===== src/rtl/execute_writeback.sv =====
// Execute/writeback back end: EX/MEM register (ALU, branch target, memory op) feeding a MEM/WB register.
// Optional operand forwarding and load-use stall are enabled by defining WB_BYPASS_EN.
module execute_writeback (
    input  logic        clk,
    input  logic        rst,
    input  logic        in_valid,
    input  logic [31:0] reg1_data,
    input  logic [31:0] reg2_data,
    input  logic [63:0] immediate,
    input  logic [31:0] cnt_val_pl4_in,
    input  logic [3:0]  alu_op,
    input  logic        alu_src,
    input  logic        mem_rd,
    input  logic        mem_wr,
    input  logic        write_back,
    input  logic        reg_write_in,
    input  logic        branch_in,
    input  logic [4:0]  rd_in,
    input  logic [4:0]  rs1_in,
    input  logic [4:0]  rs2_in,
    output logic        stall,
    output logic        dmem_req,
    output logic        dmem_we,
    output logic [31:0] dmem_addr,
    output logic [31:0] dmem_wdata,
    input  logic [31:0] dmem_rdata,
    input  logic        dmem_ready,
    output logic [4:0]  wr_reg,
    output logic        reg_write,
    output logic [31:0] write_back_data,
    output logic        branch_ctr,
    output logic [31:0] cnt_out
);

    typedef struct packed {
        logic        vld;
        logic [31:0] res;
        logic [31:0] sdata;
        logic        mem_rd;
        logic        mem_wr;
        logic        wb_sel;
        logic        rw;
        logic [4:0]  rd;
        logic        br;
        logic [31:0] tgt;
    } exmem_t;

    typedef struct packed {
        logic        rw;
        logic [4:0]  rd;
        logic [31:0] data;
    } memwb_t;

    typedef enum logic {IDLE, MEM_WAIT} state_e;

    exmem_t ex_q, ex_d;
    memwb_t wb_q, wb_d;
    state_e state_q, state_d;
    logic [31:0] cnt_q, cnt_d;

    logic [31:0] rs1_val, rs2_val, op_b, diff, alu_res, target;
    logic        zero, load_hazard, mem_busy, mem_wait, accept;
    logic        unused_in;

    assign unused_in = ^{immediate[63:32], rs1_in, rs2_in};

    always_comb begin
        rs1_val     = reg1_data;
        rs2_val     = reg2_data;
        load_hazard = 1'b0;
`ifdef WB_BYPASS_EN
        // EX/MEM is checked last so a younger non-load result overrides MEM/WB.
        if (wb_q.rw && wb_q.rd == rs1_in) rs1_val = wb_q.data;
        if (wb_q.rw && wb_q.rd == rs2_in) rs2_val = wb_q.data;
        if (ex_q.vld && ex_q.rw && !ex_q.mem_rd && !ex_q.wb_sel) begin
            if (ex_q.rd == rs1_in) rs1_val = ex_q.res;
            if (ex_q.rd == rs2_in) rs2_val = ex_q.res;
        end
        load_hazard = in_valid && ex_q.vld && ex_q.rw && (ex_q.mem_rd || ex_q.wb_sel) &&
                      (ex_q.rd == rs1_in || ex_q.rd == rs2_in);
`endif
    end

    always_comb begin
        op_b   = alu_src ? immediate[31:0] : rs2_val;
        diff   = rs1_val - op_b;
        zero   = (diff == 32'd0);
        target = (cnt_val_pl4_in - 32'd4) + (immediate[31:0] << 1);
        case (alu_op)
            4'b0000: alu_res = rs1_val & op_b;
            4'b0001: alu_res = rs1_val | op_b;
            4'b0010: alu_res = rs1_val + op_b;
            4'b0110: alu_res = diff;
            4'b0111: alu_res = {31'd0, $signed(rs1_val) < $signed(op_b)};
            4'b1100: alu_res = ~(rs1_val | op_b);
            default: alu_res = 32'd0;
        endcase
    end

    assign mem_busy = ex_q.vld && (ex_q.mem_rd || ex_q.mem_wr);
    assign mem_wait = mem_busy && !dmem_ready;
    assign stall    = mem_wait || load_hazard;
    assign accept   = in_valid && !stall;

    always_comb begin
        ex_d = '0;
        if (mem_wait) begin
            ex_d = ex_q;
        end else if (accept) begin
            ex_d.vld    = 1'b1;
            ex_d.res    = alu_res;
            ex_d.sdata  = rs2_val;
            ex_d.mem_rd = mem_rd;
            ex_d.mem_wr = mem_wr;
            ex_d.wb_sel = write_back;
            ex_d.rw     = reg_write_in && (rd_in != 5'd0) && !mem_wr && !branch_in;
            ex_d.rd     = rd_in;
            ex_d.br     = branch_in && zero && !mem_rd && !mem_wr;
            ex_d.tgt    = target;
        end
    end

    // A waiting memory op leaves EX/MEM in place and sends a bubble down.
    always_comb begin
        wb_d = '0;
        if (ex_q.vld && !mem_wait) begin
            wb_d.rw   = ex_q.rw;
            wb_d.rd   = ex_q.rd;
            wb_d.data = ex_q.wb_sel ? dmem_rdata : ex_q.res;
        end
    end

    always_comb begin
        state_d = state_q;
        case (state_q)
            IDLE:     if (mem_wait) state_d = MEM_WAIT;
            MEM_WAIT: if (dmem_ready) state_d = IDLE;
            default:  state_d = IDLE;
        endcase
    end

    assign branch_ctr = ex_q.vld && ex_q.br;
    assign cnt_out    = branch_ctr ? ex_q.tgt : cnt_q;
    assign cnt_d      = cnt_out;

    assign dmem_req        = mem_busy;
    assign dmem_we         = mem_busy && ex_q.mem_wr;
    assign dmem_addr       = mem_busy ? ex_q.res : 32'd0;
    assign dmem_wdata      = mem_busy ? ex_q.sdata : 32'd0;
    assign wr_reg          = wb_q.rd;
    assign reg_write       = wb_q.rw;
    assign write_back_data = wb_q.data;

    always_ff @(posedge clk or negedge rst) begin
        if (!rst) begin
            ex_q    <= '0;
            wb_q    <= '0;
            state_q <= IDLE;
            cnt_q   <= 32'd0;
        end else begin
            ex_q    <= ex_d;
            wb_q    <= wb_d;
            state_q <= state_d;
            cnt_q   <= cnt_d;
        end
    end

endmodule


===== config.mk =====
export PLATFORM = ihp-sg13g2
export DESIGN_NAME = execute_writeback
export DESIGN_NICKNAME = d
export VERILOG_FILES = /design/src/rtl/execute_writeback.sv
export SDC_FILE = /design/constraint.sdc
export NUM_CORES = 1
export LEC_CHECK = 0
export BUFFER_PORTS_ARGS = -buffer_cell sg13g2_buf_4
export CORE_MARGIN = 24
export CORE_UTILIZATION = 35
export CTS_BUF_LIST = sg13g2_buf_2
export CTS_CLUSTER_SIZE = 4
export DETAILED_ROUTE_END_ITERATION = 12
export GPL_TIMING_DRIVEN = 0
export HOLD_SLACK_MARGIN = 0.08
export PLACE_DENSITY = 0.6
export SYNTH_ARGS = -nofsm -noshare
export SYNTH_HDL_FRONTEND = slang
export SYNTH_SLANG_ARGS = --single-unit

===== constraint.sdc =====
create_clock -name clk -period 6.8 [get_ports clk]
set_clock_uncertainty 0.15 [all_clocks]
set_input_delay 1.02 -clock clk [delete_from_list [all_inputs] [get_ports clk]]
set_output_delay 1.02 -clock clk [all_outputs]
set_load 0.005 [all_outputs]

==> reports/metrics.json, run 1 <==
{
  "hpwl": {"value": 74620, "unit": "um"},
  "final_layout_size_suffix_gt1_share": {"value": 13.31, "unit": "%"},
  "slew_viol_final": {"value": 0},
  "vias_per_cell": {"value": 6.390},
  "synth-seq-area-share": {"value": 31.41, "unit": "%"},
  "drc_errors": {"value": 0},
  "dieWidth": {"value": 328.8, "unit": "um"},
  "final.period_utilization": {"value": 68.65, "unit": "%"},
  "critical_path_class": {"value": "input port to flop"},
  "post-layout-total-power": {"value": 2.659, "unit": "mW"},
  "synthesis.area": {"value": 27610, "unit": "um^2"},
  "grt.total_usage": {"value": 10.37, "unit": "%"},
  "largest_register_ffs": {"value": 107},
  "wl_metal4": {"value": 4189, "unit": "um"},
  "startpoint": {"value": "alu_src"},
  "power_frac_clock": {"value": 16.3, "unit": "%"},
  "area.growth.synth_to_final": {"value": 17.39, "unit": "%"},
  "fin_setup_tns": {"value": 0, "unit": "ps"},
  "hold-worst-slack": {"value": 143.2, "unit": "ps"},
  "p_int": {"value": 1.933, "unit": "mW"},
  "pwr_per_cell_area": {"value": 82.04, "unit": "nW/um^2"},
  "critPathLaunchType": {"value": "input port"},
  "initial_standard_cell_utilization_of_the_core": {"value": 35.63, "unit": "%"},
  "number_of_max_fanout_violations_in_the_final_report": {"value": 1},
  "hold_violations": {"value": 0},
  "rsz0062_at_grt": {"value": "false"},
  "largest_register": {"value": "ex_q"},
  "commonest_non_fill_non_tap_cell_in_the_layout": {"value": "buf_1"},
  "postSynthAreaPerCell": {"value": 12.71, "unit": "um^2"},
  "h-tree-depth": {"value": 5},
  "final_net_count": {"value": 2807},
  "drv.max_cap_violation_count": {"value": 0},
  "relSlewSlack": {"value": 83.14, "unit": "%"},
  "total_detailed_routing_wirelength": {"value": 87970, "unit": "um"},
  "routabilityCongestion": {"value": 0.6230},
  "cp-endpoint": {"value": "ex_q[104]$_DFFE_PN0N_"},
  "num_io_pins": {"value": 359},
  "global_route.overflow_total": {"value": 0},
  "total_cts_buffers": {"value": 49},
  "drt_iter0_drc": {"value": 1033},
  "crit_slowest_cell": {"value": "a221oi_1"},
  "drt_pass1_iterations": {"value": 5},
  "synth_cells": {"value": 2172},
  "path_depth": {"value": 27},
  "dr_total_vias": {"value": 16607},
  "cpPeakStageDelay": {"value": 300, "unit": "ps"},
  "post_cts_repair_timing_setup_buffer_count": {"value": 0},
  "nWellTaps": {"value": 0},
  "peakVddDrop": {"value": 2078, "unit": "uV"},
  "worst_r2r_startpoint": {"value": "ex_q[106]$_DFFE_PN0N_"},
  "yosysUniqueCellTypes": {"value": 37},
  "routedWlPerCell": {"value": 33.85, "unit": "um"},
  "tritoncts_clock_tree": {"value": "built"},
  "placement.cell_area": {"value": 31880, "unit": "um^2"},
  "critical_r2r_capture": {"value": "ex_q[104]$_DFFE_PN0N_"},
  "diodes": {"value": 0},
  "switching_share": {"value": 27.17, "unit": "%"},
  "design.die.area": {"value": 108100, "unit": "um^2"},
  "setup.reg_to_reg.worst_slack": {"value": 4250, "unit": "ps"},
  "metal2Wirelength": {"value": 41060, "unit": "um"},
  "metal3WireLength": {"value": 42670, "unit": "um"},
  "max-clock-path-buffers": {"value": 3},
  "ctsRootBufferMaster": {"value": "buf_2"},
  "crit_path_max_fanout": {"value": 8},
  "cts_sinks": {"value": 177},
  "worst_slew_pin_slew": {"value": 422.8, "unit": "ps"},
  "placement_rows": {"value": 73},
  "r2r_cells": {"value": 13},
  "layout_common_cells": {"value": "buf_1 (347), buf_4 (242), nand2_1 (240)"},
  "clkSlewWorstSetupHoldPaths": {"value": 70, "unit": "ps"},
  "cpMostUsedCell": {"value": "buf_1"},
  "core_outline_area": {"value": 77480, "unit": "um^2"},
  "maxClockFrequency": {"value": 214.2, "unit": "MHz"},
  "outcome": {"value": "finished with violations"},
  "port_buffers": {"value": 226},
  "clk_latency": {"value": 510, "unit": "ps"},
  "wire_length_of_the_first_global_routing_pass": {"value": 125600, "unit": "um"},
  "cp.buffers_inverters": {"value": 9},
  "grt_pass1_vias": {"value": 16340},
  "setup_viol": {"value": 0},
  "failed_checks": {"value": "fanout limit"},
  "mappedNetlistNets": {"value": 2393},
  "p_leak": {"value": 2954, "unit": "nW"},
  "worst-endpoint-arrival": {"value": 4880, "unit": "ps"},
  "p_seq_share": {"value": 56.9, "unit": "%"},
  "fin_crit": {"value": 4668, "unit": "ps"},
  "kind_of_end_point_of_the_critical_path": {"value": "flop"},
  "comb_power_share": {"value": 26.8, "unit": "%"},
  "number_of_flip_flops_and_latches_in_the_synthesized_netlist": {"value": 177},
  "ctsHoldBuffers": {"value": 0},
  "synthesis.yosys.warnings": {"value": 1},
  "cp_top_family": {"value": "simple AND/OR/NAND/NOR gates"},
  "grt_max_degree": {"value": 17},
  "hold_path.class": {"value": "flop to flop"},
  "finish.instance_area": {"value": 32410, "unit": "um^2"},
  "final_util": {"value": 41.82, "unit": "%"},
  "floorplan.die.height": {"value": 328.8, "unit": "um"},
  "p_switching": {"value": 722.3, "unit": "uW"},
  "antenna_found_initial": {"value": 2},
  "post_route_ant_nets": {"value": 0},
  "critPathRequiredTime": {"value": 7010, "unit": "ps"},
  "cts_repair_resize_count": {"value": 0}
}
final cells by class:
class / instances / area (um^2)
Fill cell: 5060 / 45080
Multi-Input combinational cell: 1598 / 16000
Sequential cell: 177 / 8671
Timing Repair Buffer: 363 / 4275
Buffer: 256 / 2166
Inverter: 141 / 767.5
Clock buffer: 49 / 444.5
Clock inverter: 15 / 81.65
worst min path at each step:
stage,from,endpoint,slack (ps),depth (start not counted)
2_1_floorplan,ex_q[38]$_DFFE_PN0N_,reg_write$_DFF_PN0_,100,1
3_3_place_gp,ex_q[38]$_DFFE_PN0N_,reg_write$_DFF_PN0_,110,1
3_5_place_dp,ex_q[36]$_DFFE_PN0N_,wr_reg[3]$_DFF_PN0_,120,2
4_1_cts,ex_q[37]$_DFFE_PN0N_,wr_reg[4]$_DFF_PN0_,130,2
5_1_grt,ex_q[37]$_DFFE_PN0N_,wr_reg[4]$_DFF_PN0_,150,2
6_report,ex_q[36]$_DFFE_PN0N_,wr_reg[3]$_DFF_PN0_,140,2
synth_stat cells:
cell	n	area, um^2
nor2_2	1	10.89
buf_2	22	199.6
buf_1	210	1524
nor4_2	3	65.32
a21o_1	33	419.1
buf_4	16	232.2
nor3_1	58	526.2
nand2_1	240	1742
nor2b_1	42	381.0
a21oi_2	9	130.6
mux2_1	66	1198
inv_1	141	767.5
xnor2_1	115	1669
a21oi_1	172	1560
nand2_2	1	10.89
nand3_1	54	489.9
nor2_1	190	1379
nand2b_1	30	272.2
or4_1	3	43.55
or3_1	13	165.1
o21ai_1	224	2032
xor2_1	36	522.5
or2_1	37	335.7
nor4_1	21	228.6
nand4_1	12	130.6
nor3_2	9	147.0
and3_2	1	12.70
a22oi_1	62	672.6
a221oi_1	49	711.2
dfrbpq_1	177	8671
and2_1	96	870.9
and3_1	7	88.91
and2_2	1	10.89
buf_16	1	45.36
buf_8	7	165.1
nand3b_1	9	114.3
and4_1	4	58.06
metal layers:
layer / up-vias / part of all wire, % / GRT usage (%)
Metal5: - / 0.053 / 0
Metal2: 7833 / 47 / 23.70
Metal4: 10 / 4.8 / 0.3040
Metal1: 8204 / - / -
Metal3: 560 / 49 / 17.98
tightest hold or removal path: stages (launching register included):
cell and delay (ps):
dfrbpq_1 190, inv_1 50, nor2_1 40
through the flow:
| step | cells | setup WS [ps] |
|---|---|---|
| 2_1_floorplan | 2172 | 2854 |
| 3_3_place_gp | 2398 | 2406 |
| 3_5_place_dp | 2535 | 1626 |
| 4_1_cts | 2599 | 2194 |
| 5_1_grt | 2599 | 1886 |
| 6_report | 2599 | 2132 |
cells by family (layout without fill, tap and decap cells):
| kind of cell | count (synthesis) | after routing | share of synthesized area, % |
|---|---|---|---|
| AO/OA/AOI/OAI | 549 | 549 | 20.02 |
| multiplexers | 66 | 66 | 4.338 |
| buffers and inverters | 397 | 824 | 10.63 |
| XOR/XNOR | 151 | 151 | 7.940 |
| flip-flops | 177 | 177 | 31.41 |
| AND/OR/NAND/NOR | 832 | 832 | 25.66 |
power groups by stage:
| stage | clock (mW) | sequential, mW | combinational, mW |
|---|---|---|---|
| after CTS | 0.436 | 1.51 | 0.707 |
| after floorplan | 0 | 1.53 | 0.458 |
| after detailed placement | 0 | 1.54 | 0.703 |
| final | 0.433 | 1.51 | 0.713 |
| after global placement | 0 | 1.54 | 0.661 |
| after global routing | 0.477 | 1.52 | 0.782 |
No activity file was read; power rests on OpenSTA's default activity.
==> inputs of run 2 (changes only) <==
- clock period: 6.8 -> 4.32 ns (I/O delays scaled with it)
==> reports/metrics.json, run 2 (synthesized netlist as in run 1, its figures left out) <==
{
  "dr_total_vias": {"value": 16670, "change": "+0.38%"},
  "final_layout_size_suffix_gt1_share": {"value": 13.40, "unit": "%", "change": "+0.090 points"},
  "critical_path_class": {"value": "input port to flop"},
  "h-tree-depth": {"value": 5, "change": "unchanged"},
  "tritoncts_clock_tree": {"value": "built"},
  "p_leak": {"value": 2950, "unit": "nW", "change": "-0.11%"},
  "finalWorstSetupSlack": {"value": 227.7, "unit": "ps", "change": "-1904 ps"},
  "grt.total_usage": {"value": 10.37, "unit": "%", "change": "unchanged"},
  "grt_pass1_vias": {"value": 16340, "change": "unchanged"},
  "worst_slew_pin_slew": {"value": 422.8, "unit": "ps", "change": "+0.03123 ps"},
  "wire_length_of_the_first_global_routing_pass": {"value": 125600, "unit": "um", "change": "unchanged"},
  "drv.max_cap_violation_count": {"value": 0, "change": "unchanged"},
  "core_outline_area": {"value": 77480, "unit": "um^2", "change": "unchanged"},
  "routabilityCongestion": {"value": 0.6230, "change": "unchanged"},
  "relSlewSlack": {"value": 83.14, "unit": "%", "change": "about the same"},
  "drc_errors": {"value": 0, "change": "unchanged"},
  "clkSlewWorstSetupHoldPaths": {"value": 70, "unit": "ps", "change": "about the same"},
  "hold-worst-slack": {"value": 145.9, "unit": "ps", "change": "+2.686 ps"},
  "antenna_found_initial": {"value": 2, "change": "unchanged"},
  "worst-endpoint-arrival": {"value": 4300, "unit": "ps", "change": "-580 ps"},
  "max-clock-path-buffers": {"value": 3, "change": "unchanged"},
  "port_buffers": {"value": 226, "change": "unchanged"},
  "initial_standard_cell_utilization_of_the_core": {"value": 35.63, "unit": "%", "change": "unchanged"},
  "final.period_utilization": {"value": 94.73, "unit": "%"},
  "design.die.area": {"value": 108100, "unit": "um^2", "change": "unchanged"},
  "clk_latency": {"value": 510, "unit": "ps", "change": "about the same"},
  "hold_violations": {"value": 0, "change": "unchanged"},
  "switching_share": {"value": 27.16, "unit": "%", "change": "about the same"},
  "critPathRequiredTime": {"value": 4530, "unit": "ps", "change": "-2480 ps"},
  "routedWlPerCell": {"value": 33.74, "unit": "um", "change": "-0.33%"},
  "post_cts_repair_timing_setup_buffer_count": {"value": 0, "change": "unchanged"},
  "slew_viol_final": {"value": 0, "change": "unchanged"},
  "maxClockFrequency": {"value": 244.4, "unit": "MHz"},
  "crit_slowest_cell": {"value": "a221oi_1"},
  "num_io_pins": {"value": 359, "change": "unchanged"},
  "area.growth.synth_to_final": {"value": 17.74, "unit": "%"},
  "p_seq_share": {"value": 56.9, "unit": "%", "change": "about the same"},
  "num-fill-cells": {"value": 5049, "change": "-0.22%"},
  "setup_viol": {"value": 0, "change": "unchanged"},
  "layout_common_cells": {"value": "buf_1 (345), buf_4 (242), nand2_1 (240)"},
  "ctsRootBufferMaster": {"value": "buf_2"},
  "power_frac_clock": {"value": 16.3, "unit": "%", "change": "about the same"},
  "comb_power_share": {"value": 26.9, "unit": "%", "change": "about the same"},
  "floorplan.die.height": {"value": 328.8, "unit": "um", "change": "unchanged"},
  "dieWidth": {"value": 328.8, "unit": "um", "change": "unchanged"},
  "hold_path.class": {"value": "flop to flop"},
  "largest_register": {"value": "ex_q"},
  "cpPeakStageDelay": {"value": 290, "unit": "ps", "change": "about the same"},
  "outcome": {"value": "finished with violations"},
  "drt_pass1_iterations": {"value": 5, "change": "unchanged"},
  "cts_sinks": {"value": 177, "change": "unchanged"},
  "kind_of_end_point_of_the_critical_path": {"value": "flop"},
  "hpwl": {"value": 74620, "unit": "um", "change": "unchanged"},
  "crit_path_max_fanout": {"value": 8, "change": "unchanged"},
  "diodes": {"value": 0, "change": "unchanged"},
  "rsz0062_at_grt": {"value": "false"},
  "commonest_non_fill_non_tap_cell_in_the_layout": {"value": "buf_1"},
  "drt_iter0_drc": {"value": 1006, "change": "-2.6%"},
  "placement_rows": {"value": 73, "change": "unchanged"},
  "vias_per_cell": {"value": 6.402, "change": "+0.19%"},
  "post_route_ant_nets": {"value": 0, "change": "unchanged"},
  "critPathLaunchType": {"value": "input port"},
  "pwr_per_cell_area": {"value": 128.8, "unit": "nW/um^2", "change": "+57%"},
  "p_int": {"value": 3.046, "unit": "mW", "change": "+58%"},
  "peakVddDrop": {"value": 3270, "unit": "uV", "change": "+57%"},
  "fin_setup_tns": {"value": 0, "unit": "ps", "change": "unchanged"},
  "global_route.overflow_total": {"value": 0, "change": "unchanged"},
  "nWellTaps": {"value": 0, "change": "unchanged"},
  "grt_max_degree": {"value": 17, "change": "unchanged"},
  "largest_register_ffs": {"value": 107, "change": "unchanged"},
  "p_switching": {"value": 1.137, "unit": "mW", "change": "+57%"},
  "total_cts_buffers": {"value": 49, "change": "unchanged"},
  "number_of_max_fanout_violations_in_the_final_report": {"value": 1, "change": "unchanged"},
  "failed_checks": {"value": "fanout limit"},
  "final_net_count": {"value": 2812, "change": "+0.18%"},
  "fin_crit": {"value": 4092, "unit": "ps"},
  "total_detailed_routing_wirelength": {"value": 87850, "unit": "um", "change": "-0.14%"},
  "dp_worst_setup_slack": {"value": -482.0, "unit": "ps", "change": "-2108 ps"}
}
==> run 2: critical path: cells and delay by family <==
family | cells | cell delay (ps)
compound gates | 3 | 700
xor+xnor | 1 | 140
mux | 1 | 190
buf+inv | 9 | 960
simple gates | 13 | 1640
==> run 2: stage by stage <==
stage          total power, mW  util [%]  instance area (um^2)  cells
2_1_floorplan            3.136         -                 27610   2172
3_3_place_gp             3.470     39.86                 30890   2398
3_5_place_dp             3.536     41.15                 31880   2535
4_1_cts                  4.179     41.82                 32410   2599
5_1_grt                  4.371     41.95                 32500   2604
6_report                 4.186     41.95                 32500   2604
==> run 2: power by group through the flow <==
stage / clock network (mW) / logic, mW / registers, mW
final: 0.681 / 1.12 / 2.38
after global routing: 0.751 / 1.23 / 2.39
after CTS: 0.686 / 1.11 / 2.38
after detailed placement: 0 / 1.11 / 2.43
after global placement: 0 / 1.04 / 2.43
after floorplan: 0 / 0.721 / 2.42
==> run 2: layout make-up <==
cell class	count	area [um^2]	share of cell area [%]
Timing Repair Buffer	368	4360	13.41
Clock buffer	49	444.5	1.368
Sequential cell	177	8671	26.68
Multi-Input combinational cell	1598	16010	49.26
Clock inverter	15	81.65	0.2512
Inverter	141	767.5	2.361
Buffer	256	2166	6.665
==> run 2: what timing repair did <==
action                                 4_1_cts  5_1_grt
gates resized for setup                      0        3
setup endpoints to repair                    0        6
endpoints found under the hold margin        0        5
hold buffers                                 0        5
==> run 2: worst paths after layout <==
kind / from / end / slack (ps) / cells after the start
max: alu_src / ex_q[104]$_DFFE_PN0N_ / 230 / 27
min: ex_q[37]$_DFFE_PN0N_ / wr_reg[4]$_DFF_PN0_ / 150 / 2
max reg2reg: ex_q[106]$_DFFE_PN0N_ / ex_q[104]$_DFFE_PN0N_ / 1780 / 13
min reg2reg: ex_q[37]$_DFFE_PN0N_ / wr_reg[4]$_DFF_PN0_ / 150 / 2
max in group asynchronous: rst / ex_q[46]$_DFFE_PN0N_ / 2720 / 5
min in group asynchronous: rst / ex_q[67]$_DFFE_PN0N_ / 560 / 3
==> run 2: metal layers <==
metal | track usage (%) | up-vias | wire, um
Metal5 | 0 | - | 142
Metal1 | - | 8208 | -
Metal4 | 0.3040 | 17 | 4970
Metal3 | 17.98 | 630 | 42490
Metal2 | 23.70 | 7815 | 40250
==> inputs of run 3 (changes only) <==
- ABC_AREA: default -> 1
- PLACE_DENSITY: 0.6 -> 0.61
==> reports/metrics.json, run 3 <==
{
  "outcome": {"value": "finished with violations"},
  "failed_checks": {"value": "fanout limit"},
  "maxClockFrequency": {"value": 241.9, "unit": "MHz", "change": "-1.0%"},
  "peakVddDrop": {"value": 2122, "unit": "uV", "change": "-35%"},
  "critPathLaunchType": {"value": "input port"},
  "hpwl": {"value": 61490, "unit": "um", "change": "-18%"},
  "diodes": {"value": 0, "change": "unchanged"},
  "commonest_non_fill_non_tap_cell_in_the_layout": {"value": "nand2_1"},
  "grt.total_usage": {"value": 10.15, "unit": "%", "change": "-0.22 points"},
  "area.growth.synth_to_final": {"value": 28.71, "unit": "%"},
  "wl_metal4": {"value": 2853, "unit": "um", "change": "-43%"},
  "clk_latency": {"value": 510, "unit": "ps", "change": "about the same"},
  "synth_top_area_cells": {"value": "dfrbpq_1 (38%), nand2_1 (12%), o21ai_1 (8.5%)"},
  "finalWorstSetupSlack": {"value": 185.9, "unit": "ps", "change": "-41.75 ps"},
  "h-tree-depth": {"value": 5, "change": "unchanged"},
  "largest_register_ffs": {"value": 107, "change": "unchanged"},
  "layout_common_cells": {"value": "nand2_1 (370), buf_4 (320), inv_1 (316)"},
  "num_io_pins": {"value": 359, "change": "unchanged"},
  "antenna_found_initial": {"value": 1, "change": "-1"},
  "synthesis.yosys.warnings": {"value": 1, "change": "unchanged"},
  "final_net_count": {"value": 2608, "change": "-7.3%"},
  "clkSlewWorstSetupHoldPaths": {"value": 70, "unit": "ps", "change": "about the same"},
  "initial_standard_cell_utilization_of_the_core": {"value": 35.88, "unit": "%", "change": "+0.25 points"},
  "design.die.area": {"value": 92000, "unit": "um^2", "change": "-15%"},
  "relSlewSlack": {"value": 84.86, "unit": "%", "change": "+1.7 points"},
  "metal2Wirelength": {"value": 35980, "unit": "um", "change": "-11%"},
  "synth_cells": {"value": 1875, "change": "-14%"},
  "post_route_ant_nets": {"value": 0, "change": "unchanged"},
  "cpPeakStageDelay": {"value": 140, "unit": "ps", "change": "-150 ps"},
  "critPathRequiredTime": {"value": 4550, "unit": "ps", "change": "+20 ps"},
  "hold_path.class": {"value": "flop to flop"},
  "tritoncts_clock_tree": {"value": "built"},
  "drt_iter0_drc": {"value": 830, "change": "-17%"},
  "kind_of_end_point_of_the_critical_path": {"value": "flop"},
  "synth_area_leader_cell": {"value": "dfrbpq_1"},
  "p_leak": {"value": 2286, "unit": "nW", "change": "-23%"},
  "wire_length_of_the_first_global_routing_pass": {"value": 104500, "unit": "um", "change": "-17%"},
  "drc_errors": {"value": 0, "change": "unchanged"},
  "slew_viol_final": {"value": 0, "change": "unchanged"},
  "grt_max_degree": {"value": 17, "change": "unchanged"},
  "port_buffers": {"value": 315, "change": "+39%"},
  "grt_pass1_vias": {"value": 13713, "change": "-16%"},
  "synth-seq-area-share": {"value": 38.00, "unit": "%", "change": "+6.6 points"},
  "critical_path_class": {"value": "input port to flop"},
  "ctsRootBufferMaster": {"value": "buf_2"},
  "routedWlPerCell": {"value": 30.26, "unit": "um", "change": "-10%"},
  "global_route.overflow_total": {"value": 0, "change": "unchanged"},
  "worst_slew_pin_slew": {"value": 379.5, "unit": "ps", "change": "-43.27 ps"},
  "floorplan.die.height": {"value": 303.3, "unit": "um", "change": "-7.8%"},
  "vias_per_cell": {"value": 5.733, "change": "-10%"},
  "yosysUniqueCellTypes": {"value": 36, "change": "-2.7%"},
  "cpMostUsedCell": {"value": "nand2_2"},
  "dieWidth": {"value": 303.3, "unit": "um", "change": "-7.8%"},
  "placement.cell_area": {"value": 28090, "unit": "um^2", "change": "-12%"},
  "worst-endpoint-arrival": {"value": 4370, "unit": "ps", "change": "+70 ps"},
  "setup_viol": {"value": 0, "change": "unchanged"},
  "nWellTaps": {"value": 0, "change": "unchanged"},
  "placement_rows": {"value": 66, "change": "-9.6%"},
  "mappedNetlistNets": {"value": 2096, "change": "-12%"},
  "final.period_utilization": {"value": 95.70, "unit": "%", "change": "+0.97 points"},
  "dr_total_vias": {"value": 13758, "change": "-17%"},
  "metal3WireLength": {"value": 33750, "unit": "um", "change": "-21%"},
  "total_detailed_routing_wirelength": {"value": 72620, "unit": "um", "change": "-17%"},
  "synthesis.area": {"value": 22820, "unit": "um^2", "change": "-17%"},
  "number_of_flip_flops_and_latches_in_the_synthesized_netlist": {"value": 177, "change": "unchanged"},
  "pwr_per_cell_area": {"value": 133.8, "unit": "nW/um^2", "change": "+3.9%"},
  "dp_worst_setup_slack": {"value": -535.9, "unit": "ps", "change": "-53.90 ps"},
  "yosys.area.top_type_share": {"value": 38.00, "unit": "%", "change": "+6.6 points"},
  "drt_pass1_iterations": {"value": 5, "change": "unchanged"},
  "fin_crit": {"value": 4134, "unit": "ps", "change": "+41.75 ps"},
  "synth_most_common_cell": {"value": "nand2_1"},
  "finish.instance_area": {"value": 29370, "unit": "um^2", "change": "-9.7%"},
  "routabilityCongestion": {"value": 0.6078, "change": "-2.4%"},
  "largest_register": {"value": "ex_q"},
  "ys.flop_type": {"value": "dfrbpq_1"},
  "number_of_max_fanout_violations_in_the_final_report": {"value": 1, "change": "unchanged"},
  "postSynthAreaPerCell": {"value": 12.17, "unit": "um^2", "change": "-4.3%"},
  "hold_violations": {"value": 0, "change": "unchanged"},
  "total_cts_buffers": {"value": 49, "change": "unchanged"},
  "max-clock-path-buffers": {"value": 3, "change": "unchanged"},
  "cts_sinks": {"value": 177, "change": "unchanged"},
  "drv.max_cap_violation_count": {"value": 0, "change": "unchanged"},
  "crit_path_max_fanout": {"value": 8, "change": "unchanged"},
  "synth_commonest_cells": {"value": "nand2_1 (375), inv_1 (301), nor2_1 (234)"},
  "core_outline_area": {"value": 63590, "unit": "um^2", "change": "-18%"},
  "final_layout_size_suffix_gt1_share": {"value": 20.00, "unit": "%", "change": "+6.6 points"},
  "crit_slowest_cell": {"value": "o21ai_1"}
}
-- run 3: changes by cell type after synthesis, moves of 46 or more --
| cell | before | now |
|---|---|---|
| nor3_1 | 58 | 11 |
| xnor2_1 | 115 | 30 |
| and2_1 | 96 | 3 |
| nand2_2 | 1 | 49 |
| a22oi_1 | 62 | 16 |
| inv_1 | 141 | 301 |
| mux2_1 | 66 | 2 |
| a21oi_1 | 172 | 112 |
| buf_1 | 210 | 58 |
| nand2_1 | 240 | 375 |
-- run 3: final cells by class --
class                      count  area (um^2)
buffer                        75        847.3
clock buffer                  49        444.5
clock inverter                15        81.65
fill                        4046        34220
inverter                     312         1733
multi-input combinational   1311        11580
sequential                   177         8671
timing repair buffer         461         6006
-- run 3: kinds of logic (layout without fill, tap and decap cells) --
kind of cell,count (synthesis),in the layout,share of synthesized area (%)
mux,3,3,0.2465
flops,177,177,38.00
compound gates,373,373,15.61
xor+xnor,65,65,4.135
simple gates,870,870,30.70
buf+inv,387,912,11.31
-- run 3: worst max-delay path: cells and delay by family --
family	cells	cell delay, ps
compound gates	3	340
buf+inv	6	460
simple gates	37	2900
-- run 3: repair_timing --
| item | 4_1_cts | 5_1_grt |
|---|---|---|
| hold buffers | 0 | 39 |
| setup endpoints to repair | 0 | 9 |
| setup buffers | 0 | 11 |
| endpoints found under the hold margin | 0 | 38 |
| resized for setup | 0 | 8 |
-- run 3: metal layers --
metal   up-vias  track usage [%]  part of all wire, %
Metal1     7044                -                    -
Metal2     6315            23.82                   50
Metal3      393            17.20                   46
Metal4        6           0.2067                  3.9
Metal5        -                0                0.047
-- run 3: final timing paths --
kind | start | endpoint | slack, ps | cells past startpoint
max | alu_src | ex_q[105]$_DFFE_PN0N_ | 190 | 46
min | ex_q[35]$_DFFE_PN0N_ | wr_reg[2]$_DFF_PN0_ | 140 | 2
max reg2reg | ex_q[106]$_DFFE_PN0N_ | ex_q[32]$_DFFE_PN0N_ | 680 | 26
min reg2reg | ex_q[35]$_DFFE_PN0N_ | wr_reg[2]$_DFF_PN0_ | 140 | 2
max in group asynchronous | rst | ex_q[3]$_DFFE_PN0N_ | 2560 | 6
min in group asynchronous | rst | ex_q[67]$_DFFE_PN0N_ | 690 | 3
-- run 3: stage by stage --
step	hold slack, ps	util (%)	TNS (ps)	total power, mW	std cells
6_report	138.6	46.18	0	3.929	2400
5_1_grt	80.75	46.18	-92.33	4.111	2400
4_1_cts	98.38	45.00	0	3.903	2350
3_5_place_dp	113.9	44.17	-4311	3.274	2286
3_3_place_gp	111.7	43.07	-1337	3.231	2190
2_1_floorplan	106.2	-	0	2.902	1875
-- run 3: power breakdown --
part | switching [mW] | internal, mW
Combinational | 0.528 | 0.376
Sequential | 0.0220 | 2.34
Clock | 0.424 | 0.236
Total | 0.974 | 2.95
